===== src/rtl/serial_pattern_tx_pkg.sv =====
// -----------------------------------------------------------------------------
// serial_pattern_tx_pkg
//
// Shared definitions for the serial pattern transmitter slice:
//   - default values for the WIDTH / GAP / CNT_W parameters
//   - FSM state encoding constants (IDLE, SHIFT, GAP)
//   - small helper functions used by the top level
//
// No ports (package).
// -----------------------------------------------------------------------------
package serial_pattern_tx_pkg;

    // Default parameter values shared by the top, the interface and the
    // fall edge counter so every instance agrees unless overridden.
    localparam int DEF_WIDTH = 8;
    localparam int DEF_GAP   = 2;
    localparam int DEF_CNT_W = 16;

    // Gap counter is sized for the largest legal GAP (15).
    localparam int GAP_CNT_W = 4;

    // FSM state encoding. Kept as plain constants so older code that
    // compares against raw 2-bit values keeps working.
    typedef logic [1:0] state_t;

    localparam logic [1:0] ST_IDLE  = 2'd0;
    localparam logic [1:0] ST_SHIFT = 2'd1;
    localparam logic [1:0] ST_GAP   = 2'd2;

    // True when the FSM is able to take a new word.
    function automatic logic state_accepts(input state_t s);
        return (s == ST_IDLE);
    endfunction

    // True when the FSM is driving a data bit onto the serial line.
    function automatic logic state_drives_data(input state_t s);
        return (s == ST_SHIFT);
    endfunction

endpackage


===== src/rtl/serial_pattern_tx_if.sv =====
// -----------------------------------------------------------------------------
// serial_pattern_tx_if
//
// Bundles the word-input handshake and the serial output of the transmitter.
//
// Signals:
//   DIN        [WIDTH-1:0]  parallel word to transmit        (master -> slave)
//   DIN_VALID               DIN holds a word                 (master -> slave)
//   DIN_READY               transmitter can take a word      (slave -> master)
//   SOUT                    serial data line, idle low       (slave -> master)
//   SOUT_VALID              SOUT carries a data bit          (slave -> master)
//
// Modports:
//   master  - the word producer / line observer
//   slave   - the transmitter
// -----------------------------------------------------------------------------
interface serial_pattern_tx_if
    import serial_pattern_tx_pkg::*;
#(
    parameter int WIDTH = DEF_WIDTH
);

    logic [WIDTH-1:0] DIN;
    logic             DIN_VALID;
    logic             DIN_READY;
    logic             SOUT;
    logic             SOUT_VALID;

    modport master (
        output DIN,
        output DIN_VALID,
        input  DIN_READY,
        input  SOUT,
        input  SOUT_VALID
    );

    modport slave (
        input  DIN,
        input  DIN_VALID,
        output DIN_READY,
        output SOUT,
        output SOUT_VALID
    );

endinterface


===== src/rtl/serial_pattern_tx_fall_edge_counter.sv =====
// -----------------------------------------------------------------------------
// fall_edge_counter
//
// Counts 1->0 transitions on a serial bit stream. The count moves in the
// cycle after the line has dropped, and wraps modulo 2^CNT_W.
// Written to be reusable on the receiving/detector side as well.
//
// Ports:
//   CLK        clock, rising edge
//   RST        synchronous reset, active low
//   serial_in  serial bit being watched
//   count      [CNT_W-1:0] running number of falling transitions
// -----------------------------------------------------------------------------
module fall_edge_counter
    import serial_pattern_tx_pkg::*;
#(
    parameter int CNT_W = DEF_CNT_W
) (
    input  logic             CLK,
    input  logic             RST,
    input  logic             serial_in,
    output logic [CNT_W-1:0] count
);

    logic             prev_reg;
    logic [CNT_W-1:0] count_reg;
    logic [CNT_W-1:0] count_next;

    // A fall is "last cycle high, this cycle low". Because prev_reg is
    // cleared by reset, a drop that reset itself forces on the line is
    // never seen as a fall.
    always_comb begin
        count_next = count_reg;
        if (prev_reg && !serial_in) begin
            count_next = count_reg + CNT_W'(1);
        end
    end

    always_ff @(posedge CLK) begin
        if (!RST) begin
            prev_reg  <= 1'b0;
            count_reg <= '0;
        end else begin
            prev_reg  <= serial_in;
            count_reg <= count_next;
        end
    end

    assign count = count_reg;

endmodule


===== src/rtl/serial_pattern_tx.sv =====
// -----------------------------------------------------------------------------
// serial_pattern_tx
//
// Parallel-to-serial transmitter. A word accepted through the bus handshake
// is shifted out MSB first, one bit per cycle, followed by GAP idle-low
// cycles before the next word may be taken. A running count of falling
// transitions on the serial line is kept alongside.
//
// Parameters:
//   WIDTH  bits per word (2..32)
//   GAP    idle-low cycles after each word (0..15)
//   CNT_W  width of FALL_CNT
//
// Ports:
//   CLK       clock, rising edge
//   RST       synchronous reset, active low
//   bus       serial_pattern_tx_if.slave (DIN, DIN_VALID, DIN_READY,
//             SOUT, SOUT_VALID)
//   BUSY      high while a word is being shifted or in its gap
//   FALL_CNT  [CNT_W-1:0] count of 1->0 transitions on SOUT since reset
// -----------------------------------------------------------------------------
module serial_pattern_tx
    import serial_pattern_tx_pkg::*;
#(
    parameter int WIDTH = DEF_WIDTH,
    parameter int GAP   = DEF_GAP,
    parameter int CNT_W = DEF_CNT_W
) (
    input  logic             CLK,
    input  logic             RST,
    serial_pattern_tx_if.slave bus,
    output logic             BUSY,
    output logic [CNT_W-1:0] FALL_CNT
);

    localparam int BIT_W = $clog2(WIDTH);

    // Index of the last data bit within a word, and of the last gap cycle.
    localparam logic [BIT_W-1:0]     BIT_LAST = BIT_W'(WIDTH - 1);
    localparam logic [GAP_CNT_W-1:0] GAP_LAST = GAP_CNT_W'((GAP > 0) ? GAP - 1 : 0);

    state_t               state_reg,   state_next;
    logic [WIDTH-1:0]     shift_reg,   shift_next;
    logic [BIT_W-1:0]     bit_cnt_reg, bit_cnt_next;
    logic [GAP_CNT_W-1:0] gap_cnt_reg, gap_cnt_next;

    logic ready;
    logic sout_bit;
    logic sout_valid;

    // -------------------------------------------------------------------------
    // Next-state logic
    // -------------------------------------------------------------------------
    always_comb begin
        state_next   = state_reg;
        shift_next   = shift_reg;
        bit_cnt_next = bit_cnt_reg;
        gap_cnt_next = gap_cnt_reg;

        case (state_reg)
            ST_IDLE: begin
                // DIN/DIN_VALID are only looked at here, so changes while
                // a word is in flight cannot disturb the line.
                if (bus.DIN_VALID) begin
                    shift_next   = bus.DIN;
                    bit_cnt_next = '0;
                    state_next   = ST_SHIFT;
                end
            end

            ST_SHIFT: begin
                // The MSB of shift_reg is always the bit on the line, so
                // shift every SHIFT cycle. After the last bit the register
                // has shifted itself back to zero.
                shift_next = {shift_reg[WIDTH-2:0], 1'b0};
                if (bit_cnt_reg == BIT_LAST) begin
                    gap_cnt_next = '0;
                    state_next   = (GAP == 0) ? ST_IDLE : ST_GAP;
                end else begin
                    bit_cnt_next = bit_cnt_reg + BIT_W'(1);
                end
            end

            ST_GAP: begin
                if (gap_cnt_reg == GAP_LAST) begin
                    state_next = ST_IDLE;
                end else begin
                    gap_cnt_next = gap_cnt_reg + GAP_CNT_W'(1);
                end
            end

            default: begin
                // Unused encoding: fall back to a clean idle.
                state_next   = ST_IDLE;
                shift_next   = '0;
                bit_cnt_next = '0;
                gap_cnt_next = '0;
            end
        endcase
    end

    // -------------------------------------------------------------------------
    // State registers
    // -------------------------------------------------------------------------
    always_ff @(posedge CLK) begin
        if (!RST) begin
            state_reg   <= ST_IDLE;
            shift_reg   <= '0;
            bit_cnt_reg <= '0;
            gap_cnt_reg <= '0;
        end else begin
            state_reg   <= state_next;
            shift_reg   <= shift_next;
            bit_cnt_reg <= bit_cnt_next;
            gap_cnt_reg <= gap_cnt_next;
        end
    end

    // -------------------------------------------------------------------------
    // Outputs: decoded purely from registered state, so nothing on the input
    // side of the handshake reaches an output in the same cycle.
    // -------------------------------------------------------------------------
    assign ready      = state_accepts(state_reg);
    assign sout_valid = state_drives_data(state_reg);
    assign sout_bit   = sout_valid & shift_reg[WIDTH-1];

    assign bus.DIN_READY  = ready;
    assign bus.SOUT       = sout_bit;
    assign bus.SOUT_VALID = sout_valid;
    assign BUSY           = ~ready;

    // -------------------------------------------------------------------------
    // Falling transition counter on the serial line
    // -------------------------------------------------------------------------
    fall_edge_counter #(
        .CNT_W (CNT_W)
    ) u_fall_cnt (
        .CLK       (CLK),
        .RST       (RST),
        .serial_in (sout_bit),
        .count     (FALL_CNT)
    );

endmodule


===== src/flat_wrapper.sv =====
// flat-port wrapper written by rule: the top's interface ports become plain ports
module serial_pattern_tx_flat import serial_pattern_tx_pkg::*;
#(
    parameter int WIDTH = DEF_WIDTH,
    parameter int GAP   = DEF_GAP,
    parameter int CNT_W = DEF_CNT_W
)
  (CLK, RST, BUSY, FALL_CNT, bus_DIN, bus_DIN_VALID, bus_DIN_READY, bus_SOUT, bus_SOUT_VALID);
  serial_pattern_tx_if #(.WIDTH(WIDTH)) bus_i ();
  input  logic CLK;
  input  logic RST;
  output logic BUSY;
  output logic [CNT_W-1:0] FALL_CNT;
  input wire logic [$bits(bus_i.DIN)-1:0] bus_DIN;
  input wire logic [$bits(bus_i.DIN_VALID)-1:0] bus_DIN_VALID;
  output wire logic [$bits(bus_i.DIN_READY)-1:0] bus_DIN_READY;
  output wire logic [$bits(bus_i.SOUT)-1:0] bus_SOUT;
  output wire logic [$bits(bus_i.SOUT_VALID)-1:0] bus_SOUT_VALID;
  assign bus_i.DIN = bus_DIN;
  assign bus_i.DIN_VALID = bus_DIN_VALID;
  assign bus_DIN_READY = bus_i.DIN_READY;
  assign bus_SOUT = bus_i.SOUT;
  assign bus_SOUT_VALID = bus_i.SOUT_VALID;
  serial_pattern_tx #(.WIDTH(WIDTH), .GAP(GAP), .CNT_W(CNT_W)) u_core (.CLK(CLK), .RST(RST), .bus(bus_i), .BUSY(BUSY), .FALL_CNT(FALL_CNT));
endmodule

===== config.mk =====
export PLATFORM = ihp-sg13g2
export DESIGN_NAME = serial_pattern_tx_flat
export DESIGN_NICKNAME = d
export VERILOG_FILES = /design/src/rtl/serial_pattern_tx_pkg.sv /design/src/rtl/serial_pattern_tx_if.sv /design/src/rtl/serial_pattern_tx_fall_edge_counter.sv /design/src/rtl/serial_pattern_tx.sv /design/src/flat_wrapper.sv
export SDC_FILE = /design/constraint.sdc
export NUM_CORES = 1
export LEC_CHECK = 0
export ABC_CLOCK_PERIOD_IN_PS = 2400
export BUFFER_PORTS_ARGS = -buffer_cell sg13g2_buf_2
export CORE_AREA = 18 18 94 97
export DETAILED_ROUTE_END_ITERATION = 8
export DIE_AREA = 0 0 112 115
export PLACE_DENSITY_LB_ADDON = 0.3
export RECOVER_POWER = 25
export SLEW_MARGIN = 15
export SYNTH_ARGS = -nofsm -noshare
export SYNTH_HDL_FRONTEND = slang
export SYNTH_SLANG_ARGS = --single-unit

===== constraint.sdc =====
create_clock -name CLK -period 2.4 [get_ports CLK]
set_input_delay 0.24 -clock CLK [delete_from_list [all_inputs] [get_ports CLK]]
set_output_delay 0.24 -clock CLK [all_outputs]
set_load 0.005 [all_outputs]

* After elaboration in Yosys (flattened, before gate mapping) *
Index checks and enable logic that the tools add are counted.

cells by class
  bitwise logic cells = 3
  equal/unequal tests = 9
  muxes and demuxes = 12
  $add $sub $neg = 3
  reduce and logical (&&, ||, !) cells = 7

operators by type and width
  kind                                                                   number
  8-bit case mux with 3 select lines                                     1
  16-bit by 1-bit adder with 16-bit output, second input constant        1
  4-bit case mux with 3 select lines                                     1
  3-bit case mux with 3 select lines                                     1
  3-bit AND reduction                                                    3
  4-bit 2-to-1 mux                                                       2
  8-bit 2-to-1 mux                                                       1
  2-bit != test, second input constant                                   4
  2-bit 2-to-1 mux                                                       3
  3-bit 2-to-1 mux                                                       2
  2-bit case mux with 3 select lines                                     1
  4-bit by 1-bit adder with 4-bit output, second input constant          1
  4-bit by 1-bit equality test with 1-bit output, second input constant  1
  3-bit by 1-bit adder with 3-bit output, second input constant          1
  3-bit equality test, second input constant                             1
  2-bit by 1-bit equality test with 1-bit output, second input constant  1
  2-bit equality test, second input constant                             1
  2-bit logical NOT                                                      1
  2-bit by 1-bit != test with 1-bit output, second input constant        1
  1-bit NOT                                                              2
  2-bit AND reduction                                                    1
  1-bit AND                                                              1
  1-bit logical AND                                                      1
  1-bit logical NOT                                                      1

storage, ports and cells
  input bits = 11
  output and inout bits = 20
  register bits after elaboration = 34

* Logic depth before layout (Yosys ltp) *
Gate-level depths: netlist of run 1.

  depth after elaboration = 4
  depth in mapped cells = 6
  mapped depth without buffers = 4

* Cells and area by module *
Synthesis of run 1 repeated with hierarchy kept, for this count alone.

unflattened totals
  cells, all modules = 195
  area, all modules = 3260.2 µm²

modules (own cells, without submodules)
  module             cells an instance  area each (µm²)  instances
  serial_pattern_tx  101                1654.4           1
  fall_edge_counter  94                 1605.7           1

* Worst setup path before layout of run 1 *
Ideal clock, no wire load.

  path type = flip-flop to flip-flop
  start point = register u_core.u_fall_cnt.count_reg[4] (netlist: u_core.u_fall_cnt.count[4])
  end point = register u_core.u_fall_cnt.count_reg[11] (netlist: u_core.u_fall_cnt.count[11])
  arrival = 900 ps
  cell stages (with the launch flop) = 5
  required time = 2278 ps
  path buffers = 0
  library setup time = 122 ps
  setup slack = 1378 ps
  path through = dfrbpq_1 > and4_1 > nand4_1 > nor3_2 > mux2_1

between the ends
  cells in the longest elaborated chain, start to end = 1

ends and longest elaborated chain
  item                                      RTL line                                   source
  start, declared                           serial_pattern_tx_fall_edge_counter.sv:26  logic [CNT_W-1:0] count_reg;
  start signal, assigned                    serial_pattern_tx_fall_edge_counter.sv:45  count_reg <= count_next;
  16-bit by 1-bit adder with 16-bit output  serial_pattern_tx_fall_edge_counter.sv:35  count_next = count_reg + CNT_W'(1);

Every way passes these cells.
A chain may end at the register's enable or synchronous reset.

* Final worst setup path of run 1 *
  start point = register u_core.state_reg[1]
  end point = output port bus_SOUT

between the ends
  cells in the longest elaborated chain, start to end = 2

ends and longest elaborated chain
  item                                            RTL line                     source
  start, declared                                 serial_pattern_tx.sv:42      state_t state_reg, state_next;
  start signal, assigned                          serial_pattern_tx.sv:112     state_reg <= state_next;
  2-bit by 1-bit equality test with 1-bit output  serial_pattern_tx_pkg.sv:37  return (s == ST_SHIFT);
  1-bit AND                                       serial_pattern_tx.sv:125     assign sout_bit = sout_valid & shift_reg[WIDTH-1];
  end, declared                                   flat_wrapper.sv:17           output wire logic [$bits(bus_i.SOUT)-1:0] bus_SOUT;

Every way passes these cells.

==> impl_metrics.tcl, run 1 <==
set metrics [dict create \
    cp.arrival_ps 1040 \
    pwr-share-seq_pct 70.0 \
    layout-drive-gt1-share_pct 10.9 \
    antenna_cells 0 \
    critical_path_required_ps 2160 \
    endpoint_kind "output pin" \
    netlist_area_um2 3300 \
    ys_ff_latch 34 \
    cts_root_buf "buf_4" \
    antenna_found_initial 0 \
    cellLeakagePower_nw 126 \
    setup_viol 0 \
    power_density_nw_per_um2 286 \
    largest_register_ffs 16 \
    max_cap_violations 0 \
    clock_latency_ps 220 \
    synth_cell_types 29 \
    wl_metal4_um 31 \
    gp_congestion 0.485 \
    path_clk_slew_ps 40 \
    drt_wl_total_um 5200 \
    h-tree-depth 3 \
    cts_resized 0 \
    yosysMostFrequentCell "dfrbpq_1" \
    finalCritPeriodShare_pct 53.3 \
    irDropWorstVdd_mv 2.96 \
    crit_fanout 8 \
    n_tap_cell 0 \
    cts_hold_buf 0 \
    cp-startpoint "u_core.state_reg[1]$_SDFFE_PN0P_" \
    min_path_type "in2reg" \
    rr_startpoint "u_core.state_reg[1]$_SDFFE_PN0P_" \
    multiInputGateArea_um2 1450 \
    place_hpwl_um 3970 \
    rsz0062_at_grt "no" \
    worstSetupPathType "reg2out" \
    dieArea_um2 12900 \
    syn_to_final_growth_pct 18.9 \
    vias_per_cell 5.25 \
    synth_top_cell_by_area "dfrbpq_1" \
    switching_power_mw 0.175 \
    track_usage_pct 6.16 \
    ys.flop_type "dfrbpq_1" \
    grt_max_degree 9 \
    seqCellArea_um2 1670 \
    fin_crit_ps 1280 \
    whs_ps 269 \
    worstSetupStartpointType "flip-flop" \
    drt_iter0_markers 108 \
    grt_overflow 0 \
    reg2reg_to "u_core.u_fall_cnt.count[10]$_SDFFE_PN0P_" \
    intPower_mw 0.948 \
    metal3_length_um 2190 \
    cts_setup_buffers 0 \
    ys_seq_area_share_pct 50.5 \
    wl_metal2_um 2980 \
    clock_sinks 34 \
    hold_viol_final 0 \
    grt_pass1_vias 1499 \
    worst_pin_slew_ps 299 \
    route.detailed.drc 0 \
    nets 283 \
    slew_violations 0 \
    cts_tree "done" \
    synth.top_cells.by_count "34 x dfrbpq_1, 25 x nor2_1, 16 x nand3_1" \
    core_area_um2 5700 \
    synth_top_area_share_pct 50.5 \
    yosys_warnings 1 \
    sw_frac_of_total_pct 15.6 \
    cp_slowest_cell "nand3b_1" \
    start_util_pct 57.9 \
    cts-buffers-inserted 9 \
    critPathMaxStageDelay_ps 280 \
    wl_per_cell_um 18.8 \
    rows 20 \
    drv_fanout 0 \
    ys_top_cells_by_area "dfrbpq_1 50%, mux2_1 6.6%, nor2_1 5.5%" \
    num_vias 1448 \
    crit_chain "nand3b_1 > buf_1 > inv_1 > buf_2" \
    p_clk_share_pct 25.0 \
    slew-limit-headroom_pct 88.1 \
    status "finished clean" \
    skew_ps 5.61 \
    syn_avg_cell_area_um2 16.7 \
    io_buffers 30 \
    dieWidth_um 112 \
    synthCells 197 \
    max_freq_ghz 0.782 \
    fin_tns_setup_ps 0 \
    reg2reg_slack_ps 1250 \
    pwr-share-comb_pct 5.0 \
    io_pins 31 \
    reg2reg_depth 4 \
    clockBufferDepth 2 \
    grt_pass1_wl_um 8520 \
    fill_cells 285 \
    die_h_um 115 \
    endpoint "bus_SOUT" \
    firstDrtPassIters 4 \
    ant_nets 0 \
]
-- how the worst min path moves through the flow --
stage	start	endpoint	slack, ps	depth (start not counted)
after floorplan	u_core.shift_reg[0]$_SDFFE_PN0P_	u_core.shift_reg[1]$_SDFFE_PN0P_	280	2
after detailed placement	u_core.shift_reg[4]$_SDFFE_PN0P_	u_core.shift_reg[5]$_SDFFE_PN0P_	300	2
after CTS	bus_DIN_VALID	u_core.state_reg[0]$_SDFFE_PN0P_	260	4
final	bus_DIN_VALID	u_core.state_reg[0]$_SDFFE_PN0P_	270	4
after global placement	u_core.shift_reg[4]$_SDFFE_PN0P_	u_core.shift_reg[5]$_SDFFE_PN0P_	290	2
after global routing	bus_DIN_VALID	u_core.state_reg[0]$_SDFFE_PN0P_	260	4
-- stage by stage --
step	power (mW)	area (um^2)	util [%]	setup slack, ps	std cells
4_1_cts	1.13	3940	69.2	1110	276
3_3_place_gp	0.849	3780	66.3	1270	261
6_report	1.12	3920	68.8	1120	276
5_1_grt	1.16	3920	68.8	978	276
2_1_floorplan	0.831	3540	-	1380	230
3_5_place_dp	0.850	3780	66.3	1230	261
-- cell type report --
class / count / share of cell area, %
multi-input cells: 140 / 37.0
clock inverters: 6 / 0.833
tie cells: 34 / 6.29
inverters: 12 / 1.67
flip-flops and latches: 34 / 42.5
clock buffers: 9 / 3.33
repair buffers: 41 / 8.42
-- kinds of logic after synthesis --
| group | Yosys count | share of synthesized area [%] |
|---|---|---|
| compound gates | 27 | 7.81 |
| xor+xnor | 10 | 4.40 |
| buf+inv | 22 | 5.34 |
| flops | 34 | 50.5 |
| mux | 12 | 6.60 |
| other cells | 1 | 0.220 |
| simple gates | 91 | 25.1 |
-- per-layer routing --
| layer | up-vias | share of wire [%] | global-route usage (%) |
|---|---|---|---|
| Metal1 | 819 | - | - |
| Metal2 | 617 | 57 | 17.0 |
| Metal3 | 12 | 42 | 8.80 |
| Metal4 | 0 | 0.60 | 0 |
| Metal5 | - | 0 | 0 |
-- critical path, delay by kind of cell, from the launching register on --
kind                   cells  cell delay, ps
DFF                        1             240
and+or+nand+nor            1             280
buffers and inverters      3             310
-- power by group through the flow --
stage / Clock, mW / Combinational [mW] / Sequential (mW)
detailed placement: 0 / 0.0554 / 0.794
CTS: 0.288 / 0.0555 / 0.785
finish: 0.281 / 0.0562 / 0.785
global placement: 0 / 0.0548 / 0.794
floorplan: 0 / 0.0393 / 0.792
global route: 0.314 / 0.0637 / 0.785
-- placed cells by master (no fill, tap or decap), types with 3 or more instances in the layout --
cell type / netlist / layout
nand4_1: 8 / 8
nor2b_1: 4 / 4
a22oi_1: 5 / 5
mux2_1: 12 / 12
and2_1: 6 / 6
o21ai_1: 9 / 9
buf_4: 0 / 9
nor2_1: 25 / 25
nand3b_1: 3 / 3
nand2_1: 13 / 13
tiehi: 1 / 34
dfrbpq_1: 34 / 34
nand3_1: 16 / 16
and4_1: 4 / 4
buf_1: 5 / 23
and3_1: 3 / 3
xor2_1: 7 / 7
xnor2_1: 3 / 3
buf_2: 3 / 18
inv_1: 12 / 18
a21oi_1: 12 / 12
(Power assumes the default switching activity.)
==> run 2: changes to the inputs <==
ABC_CLOCK_PERIOD_IN_PS = 1000   (was 2400)
CORE_AREA = 18 18 85 121   (was 18 18 94 97)
DIE_AREA = 0 0 103 139   (was 0 0 112 115)
clock period = 1 ns   (was 2.4 ns; I/O delays follow)
==> impl_metrics.tcl, run 2 (synthesis gave the netlist of run 1 again) <==
set metrics [dict create \
    fill_cells 383 \
    h-tree-depth 3 \
    hold_viol_final 0 \
    slew-limit-headroom_pct 93.3 \
    drt_iter0_markers 116 \
    ant_nets 0 \
    worstSetupPathType "reg2reg" \
    max_freq_ghz 1.05 \
    max_cap_violations 0 \
    cts_root_buf "buf_4" \
    antenna_found_initial 0 \
    rsz0062_at_grt "yes" \
    route.detailed.drc 0 \
    wl_per_cell_um 18.7 \
    drt_wl_total_um 5560 \
    status "finished clean" \
    nets 304 \
    crit_chain "and4_1 > nand4_1 > buf_2 > nor3_2 > mux2_1" \
    wl_metal4_um 137 \
    power_density_nw_per_um2 645 \
    grt_max_degree 9 \
    die_h_um 139 \
    grt_pass1_vias 1529 \
    power_mw 2.72 \
    cts_tree "done" \
    finalCritPeriodShare_pct 95.3 \
    cp_top_family "simple AND/OR/NAND/NOR gates" \
    dieArea_um2 14300 \
    cp.arrival_ps 1070 \
    drv_fanout 0 \
    metal3_length_um 2060 \
    worstSetupStartpointType "flip-flop" \
    endpoint "u_core.u_fall_cnt.count[11]$_SDFFE_PN0P_" \
    clock_sinks 34 \
    core_area_um2 6810 \
    layout-drive-gt1-share_pct 20.9 \
    setup_viol 0 \
    firstDrtPassIters 4 \
    grt_pass1_wl_um 9020 \
    cellLeakagePower_nw 178 \
    n_tap_cell 0 \
    path_clk_slew_ps 40 \
    gp_congestion 0.475 \
    io_pins 31 \
    cp_slowest_cell "dfrbpq_1" \
    place_hpwl_um 4310 \
    rr_startpoint "u_core.u_fall_cnt.count[7]$_SDFFE_PN0P_" \
    crit_fanout 5 \
    endpoint_kind "flip-flop" \
    syn_to_final_growth_pct 28.0 \
    cp-startpoint "u_core.u_fall_cnt.count[7]$_SDFFE_PN0P_" \
    num_vias 1544 \
    layout_common_cells "34 x tiehi, 29 x buf_2, 27 x buf_1, 25 x nor2_1, 25 x dfrbpq_1" \
    reg2reg_slack_ps 50 \
    clockBufferDepth 2 \
    dieWidth_um 103 \
    reg2reg_to "u_core.u_fall_cnt.count[11]$_SDFFE_PN0P_" \
    critical_path_required_ps 1110 \
    slew_violations 0 \
    layout_commonest_cell "tiehi" \
    skew_ps 3.61 \
    io_buffers 30 \
    min_path_type "in2reg" \
    finalNonFillerCells 297 \
    fin_tns_setup_ps 0 \
    worst_pin_slew_ps 169 \
    irDropWorstVdd_mv 7.53 \
    path_depth 5 \
    crit_buf_inv 1 \
    dp_cells 278 \
    cts-buffers-inserted 9 \
    track_usage_pct 5.98 \
    clock_latency_ps 230 \
    wl_metal2_um 3360 \
    grt_overflow 0 \
    critPathMaxStageDelay_ps 190 \
    antenna_cells 0 \
    largest_register_ffs 16 \
    rows 27 \
    start_util_pct 48.4 \
    fin_crit_ps 953 \
    vias_per_cell 5.20 \
    reg2reg_depth 5 \
]
-- run 2: cell count changes in the layout (fill, tap and decap cells not counted), moves of 3 or more --
cell	before	now
dfrbpq_2	0	9
buf_2	18	29
inv_1	18	15
buf_8	0	6
buf_1	23	27
dfrbpq_1	34	25
inv_2	0	3
-- run 2: worst min path at each step --
stage / from / to / depth (start not counted)
2_1_floorplan: bus_DIN_VALID / u_core.state_reg[0]$_SDFFE_PN0P_ / 3
3_3_place_gp: u_core.shift_reg[4]$_SDFFE_PN0P_ / u_core.shift_reg[5]$_SDFFE_PN0P_ / 2
3_5_place_dp: u_core.shift_reg[4]$_SDFFE_PN0P_ / u_core.shift_reg[5]$_SDFFE_PN0P_ / 2
4_1_cts: bus_DIN_VALID / u_core.state_reg[0]$_SDFFE_PN0P_ / 4
5_1_grt: bus_DIN_VALID / u_core.state_reg[0]$_SDFFE_PN0P_ / 4
6_report: bus_DIN_VALID / u_core.state_reg[0]$_SDFFE_PN0P_ / 4
-- run 2: worst min-delay path, stage by stage --
cell and delay, ps:
buf_2 80, nor2b_1 80, a21oi_1 40, nor3_1 40
-- run 2: through the flow --
step	area (um^2)	util, %	hold WS, ps	setup WS [ps]
after floorplan	3550	-	261	-10.5
after global placement	3940	57.8	292	20.2
after detailed placement	3940	57.8	297	7.04
after CTS	4150	60.9	130	2.58
after global routing	4220	62.0	119	-9.92
final	4220	62.0	135	46.6
-- run 2: layout make-up --
class | instances | area [um^2] | area share (%)
clock buffers | 9 | 131 | 3.09
clock inverters | 6 | 32.7 | 0.774
inverters | 12 | 70.8 | 1.68
multi-input cells | 140 | 1460 | 34.6
flip-flops and latches | 34 | 1680 | 39.8
tie cells | 34 | 247 | 5.84
repair buffers | 62 | 601 | 14.2
-- run 2: per-layer routing --
| layer | global-route usage [%] | part of all wire, % |
|---|---|---|
| Metal2 | 18.1 | 60 |
| Metal5 | 0 | 0 |
| Metal4 | 0 | 2.5 |
| Metal3 | 7.35 | 37 |
-- run 2: timing repair --
action	CTS	global route
resized for setup	9	15
setup buffers	1	3
endpoints found under the setup margin	4	11
pin swaps	0	7
hold buffers	0	0
-- run 2: report_power, final --
part / switching, mW / total [mW] / internal [mW]
Combinational: 0.0844 / 0.165 / 0.0806
Sequential: 0.0120 / 1.89 / 1.87
Clock: 0.327 / 0.674 / 0.347
==> run 3: changes to the inputs <==
SETUP_SLACK_MARGIN = 0.3   (was default)
==> impl_metrics.tcl, run 3 (synthesis gave the netlist of run 1 again) <==
set metrics [dict create \
    cp.arrival_ps 1140 \
    syn_to_final_growth_pct 45.2 \
    min_path_type "in2reg" \
    slew-limit-headroom_pct 92.8 \
    cellLeakagePower_nw 160 \
    crit_fanout 5 \
    layout_common_cells "34 x tiehi, 31 x buf_1, 31 x buf_2, 22 x buf_8, 21 x nor2_1" \
    ant_nets 0 \
    max_freq_ghz 0.970 \
    n_tap_cell 0 \
    nets 326 \
    worst_pin_slew_ps 180 \
    clock_sinks 34 \
    worstSetupPathType "reg2reg" \
    fin_crit_ps 1030 \
    cts_root_buf "buf_4" \
    gp_congestion 0.470 \
    critical_path_required_ps 1110 \
    track_usage_pct 6.52 \
    rsz0062_at_grt "yes" \
    path_clk_slew_ps 40 \
    die_h_um 139 \
    h-tree-depth 3 \
    antenna_found_initial 0 \
    slew_violations 0 \
    grt_max_degree 9 \
    dieWidth_um 103 \
    start_util_pct 48.4 \
    num_vias 1735 \
    violations "setup timing" \
    irDropWorstVdd_mv 6.56 \
    layout_setup_ws_ps -30.7 \
    max_cap_violations 0 \
    largest_register_ffs 16 \
    io_buffers 30 \
    dieArea_um2 14300 \
    finalCritPeriodShare_pct 103 \
    finalNonFillerCells 320 \
    cts_tree "done" \
    clockBufferDepth 2 \
    grtUsagemetal2_pct 19.1 \
    grt_use_metal4_pct 0.137 \
    status "finished with violations" \
    grt_pass1_vias 1710 \
    cts_hold_buf 0 \
    skew_ps 5.30 \
    vias_per_cell 5.42 \
    fill_cells 323 \
    place_hpwl_um 4370 \
    layout-drive-gt1-share_pct 33.1 \
    place_ws_ps 3.65 \
    clock_latency_ps 220 \
    endpoint_kind "flip-flop" \
    worstSetupStartpointType "flip-flop" \
    drv_fanout 0 \
    layout_commonest_cell "tiehi" \
    antenna_cells 0 \
    route.detailed.drc 0 \
    dp_cells 276 \
    drt_iter0_markers 97 \
    drt_wl_total_um 6780 \
    hold_viol_final 0 \
    wl_per_cell_um 21.2 \
    rows 27 \
    busiest_layer "Metal2" \
    cts-buffers-inserted 9 \
    setup_viol 7 \
    grt_overflow 0 \
    use_metal3_pct 8.31 \
    grt_pass1_wl_um 10200 \
    firstDrtPassIters 4 \
    core_area_um2 6810 \
    io_pins 31 \
    power_density_nw_per_um2 586 \
]
==> run 3: metal layers <==
layer,vias to the layer above,wire length (um)
Metal1,917,-
Metal2,774,4090
Metal3,42,2390
Metal4,2,279
Metal5,-,26
==> run 3: path summary, 6_finish.rpt <==
path / startpoint / to / slack [ps] / cells past startpoint
worst max-delay path: u_core.state_reg[1]$_SDFFE_PN0P_ / u_core.u_fall_cnt.count[11]$_SDFFE_PN0P_ / -30 / 7
worst min-delay path: bus_DIN_VALID / u_core.state_reg[0]$_SDFFE_PN0P_ / 130 / 4
worst max register to register: u_core.state_reg[1]$_SDFFE_PN0P_ / u_core.u_fall_cnt.count[11]$_SDFFE_PN0P_ / -30 / 7
worst min register to register: u_core.shift_reg[0]$_SDFFE_PN0P_ / u_core.shift_reg[1]$_SDFFE_PN0P_ / 310 / 2
==> run 3: final cells by class <==
cell class                 instances  area, um^2  area share, %
multi-input combinational        140        1530           32.0
sequential                        34        1700           35.5
clock buffer                      10         138           2.88
timing repair buffer              84        1060           22.2
clock inverter                     6        32.7          0.682
inverter                          12        78.0           1.63
tie                               34         247           5.15
==> run 3: repair_timing <==
| item | in CTS | in global routing |
|---|---|---|
| pin swaps | 24 | 7 |
| gates resized for setup | 53 | 21 |
| setup buffers | 21 | 7 |
| endpoints found under the setup margin | 44 | 45 |
==> run 3: power by group <==
part | total, mW | internal (mW) | switching (mW)
sequential | 1.89 | 1.88 | 0.00999
clock | 0.692 | 0.358 | 0.333
combinational | 0.226 | 0.118 | 0.108
==> run 3: worst max-delay path: stages, from the launching register on <==
cell and delay, ps:
dfrbpq_2 190, nand3b_1 100, buf_1 80, buf_1 60, nand4_1 90, buf_2 140
nor3_2 80, mux2_1 170
==> run 3: per-stage QoR <==
stage          util (%)  setup TNS [ps]  power, mW  area, um^2  hold slack, ps
2_1_floorplan         -           -10.2       2.01        3620             260
3_3_place_gp       58.1               0       2.06        3960             299
3_5_place_dp       58.1               0       2.06        3960             301
4_1_cts            67.0           -9.94       2.81        4570             112
5_1_grt            70.3           -1240       2.92        4790             123
6_report           70.3            -119       2.80        4790             132
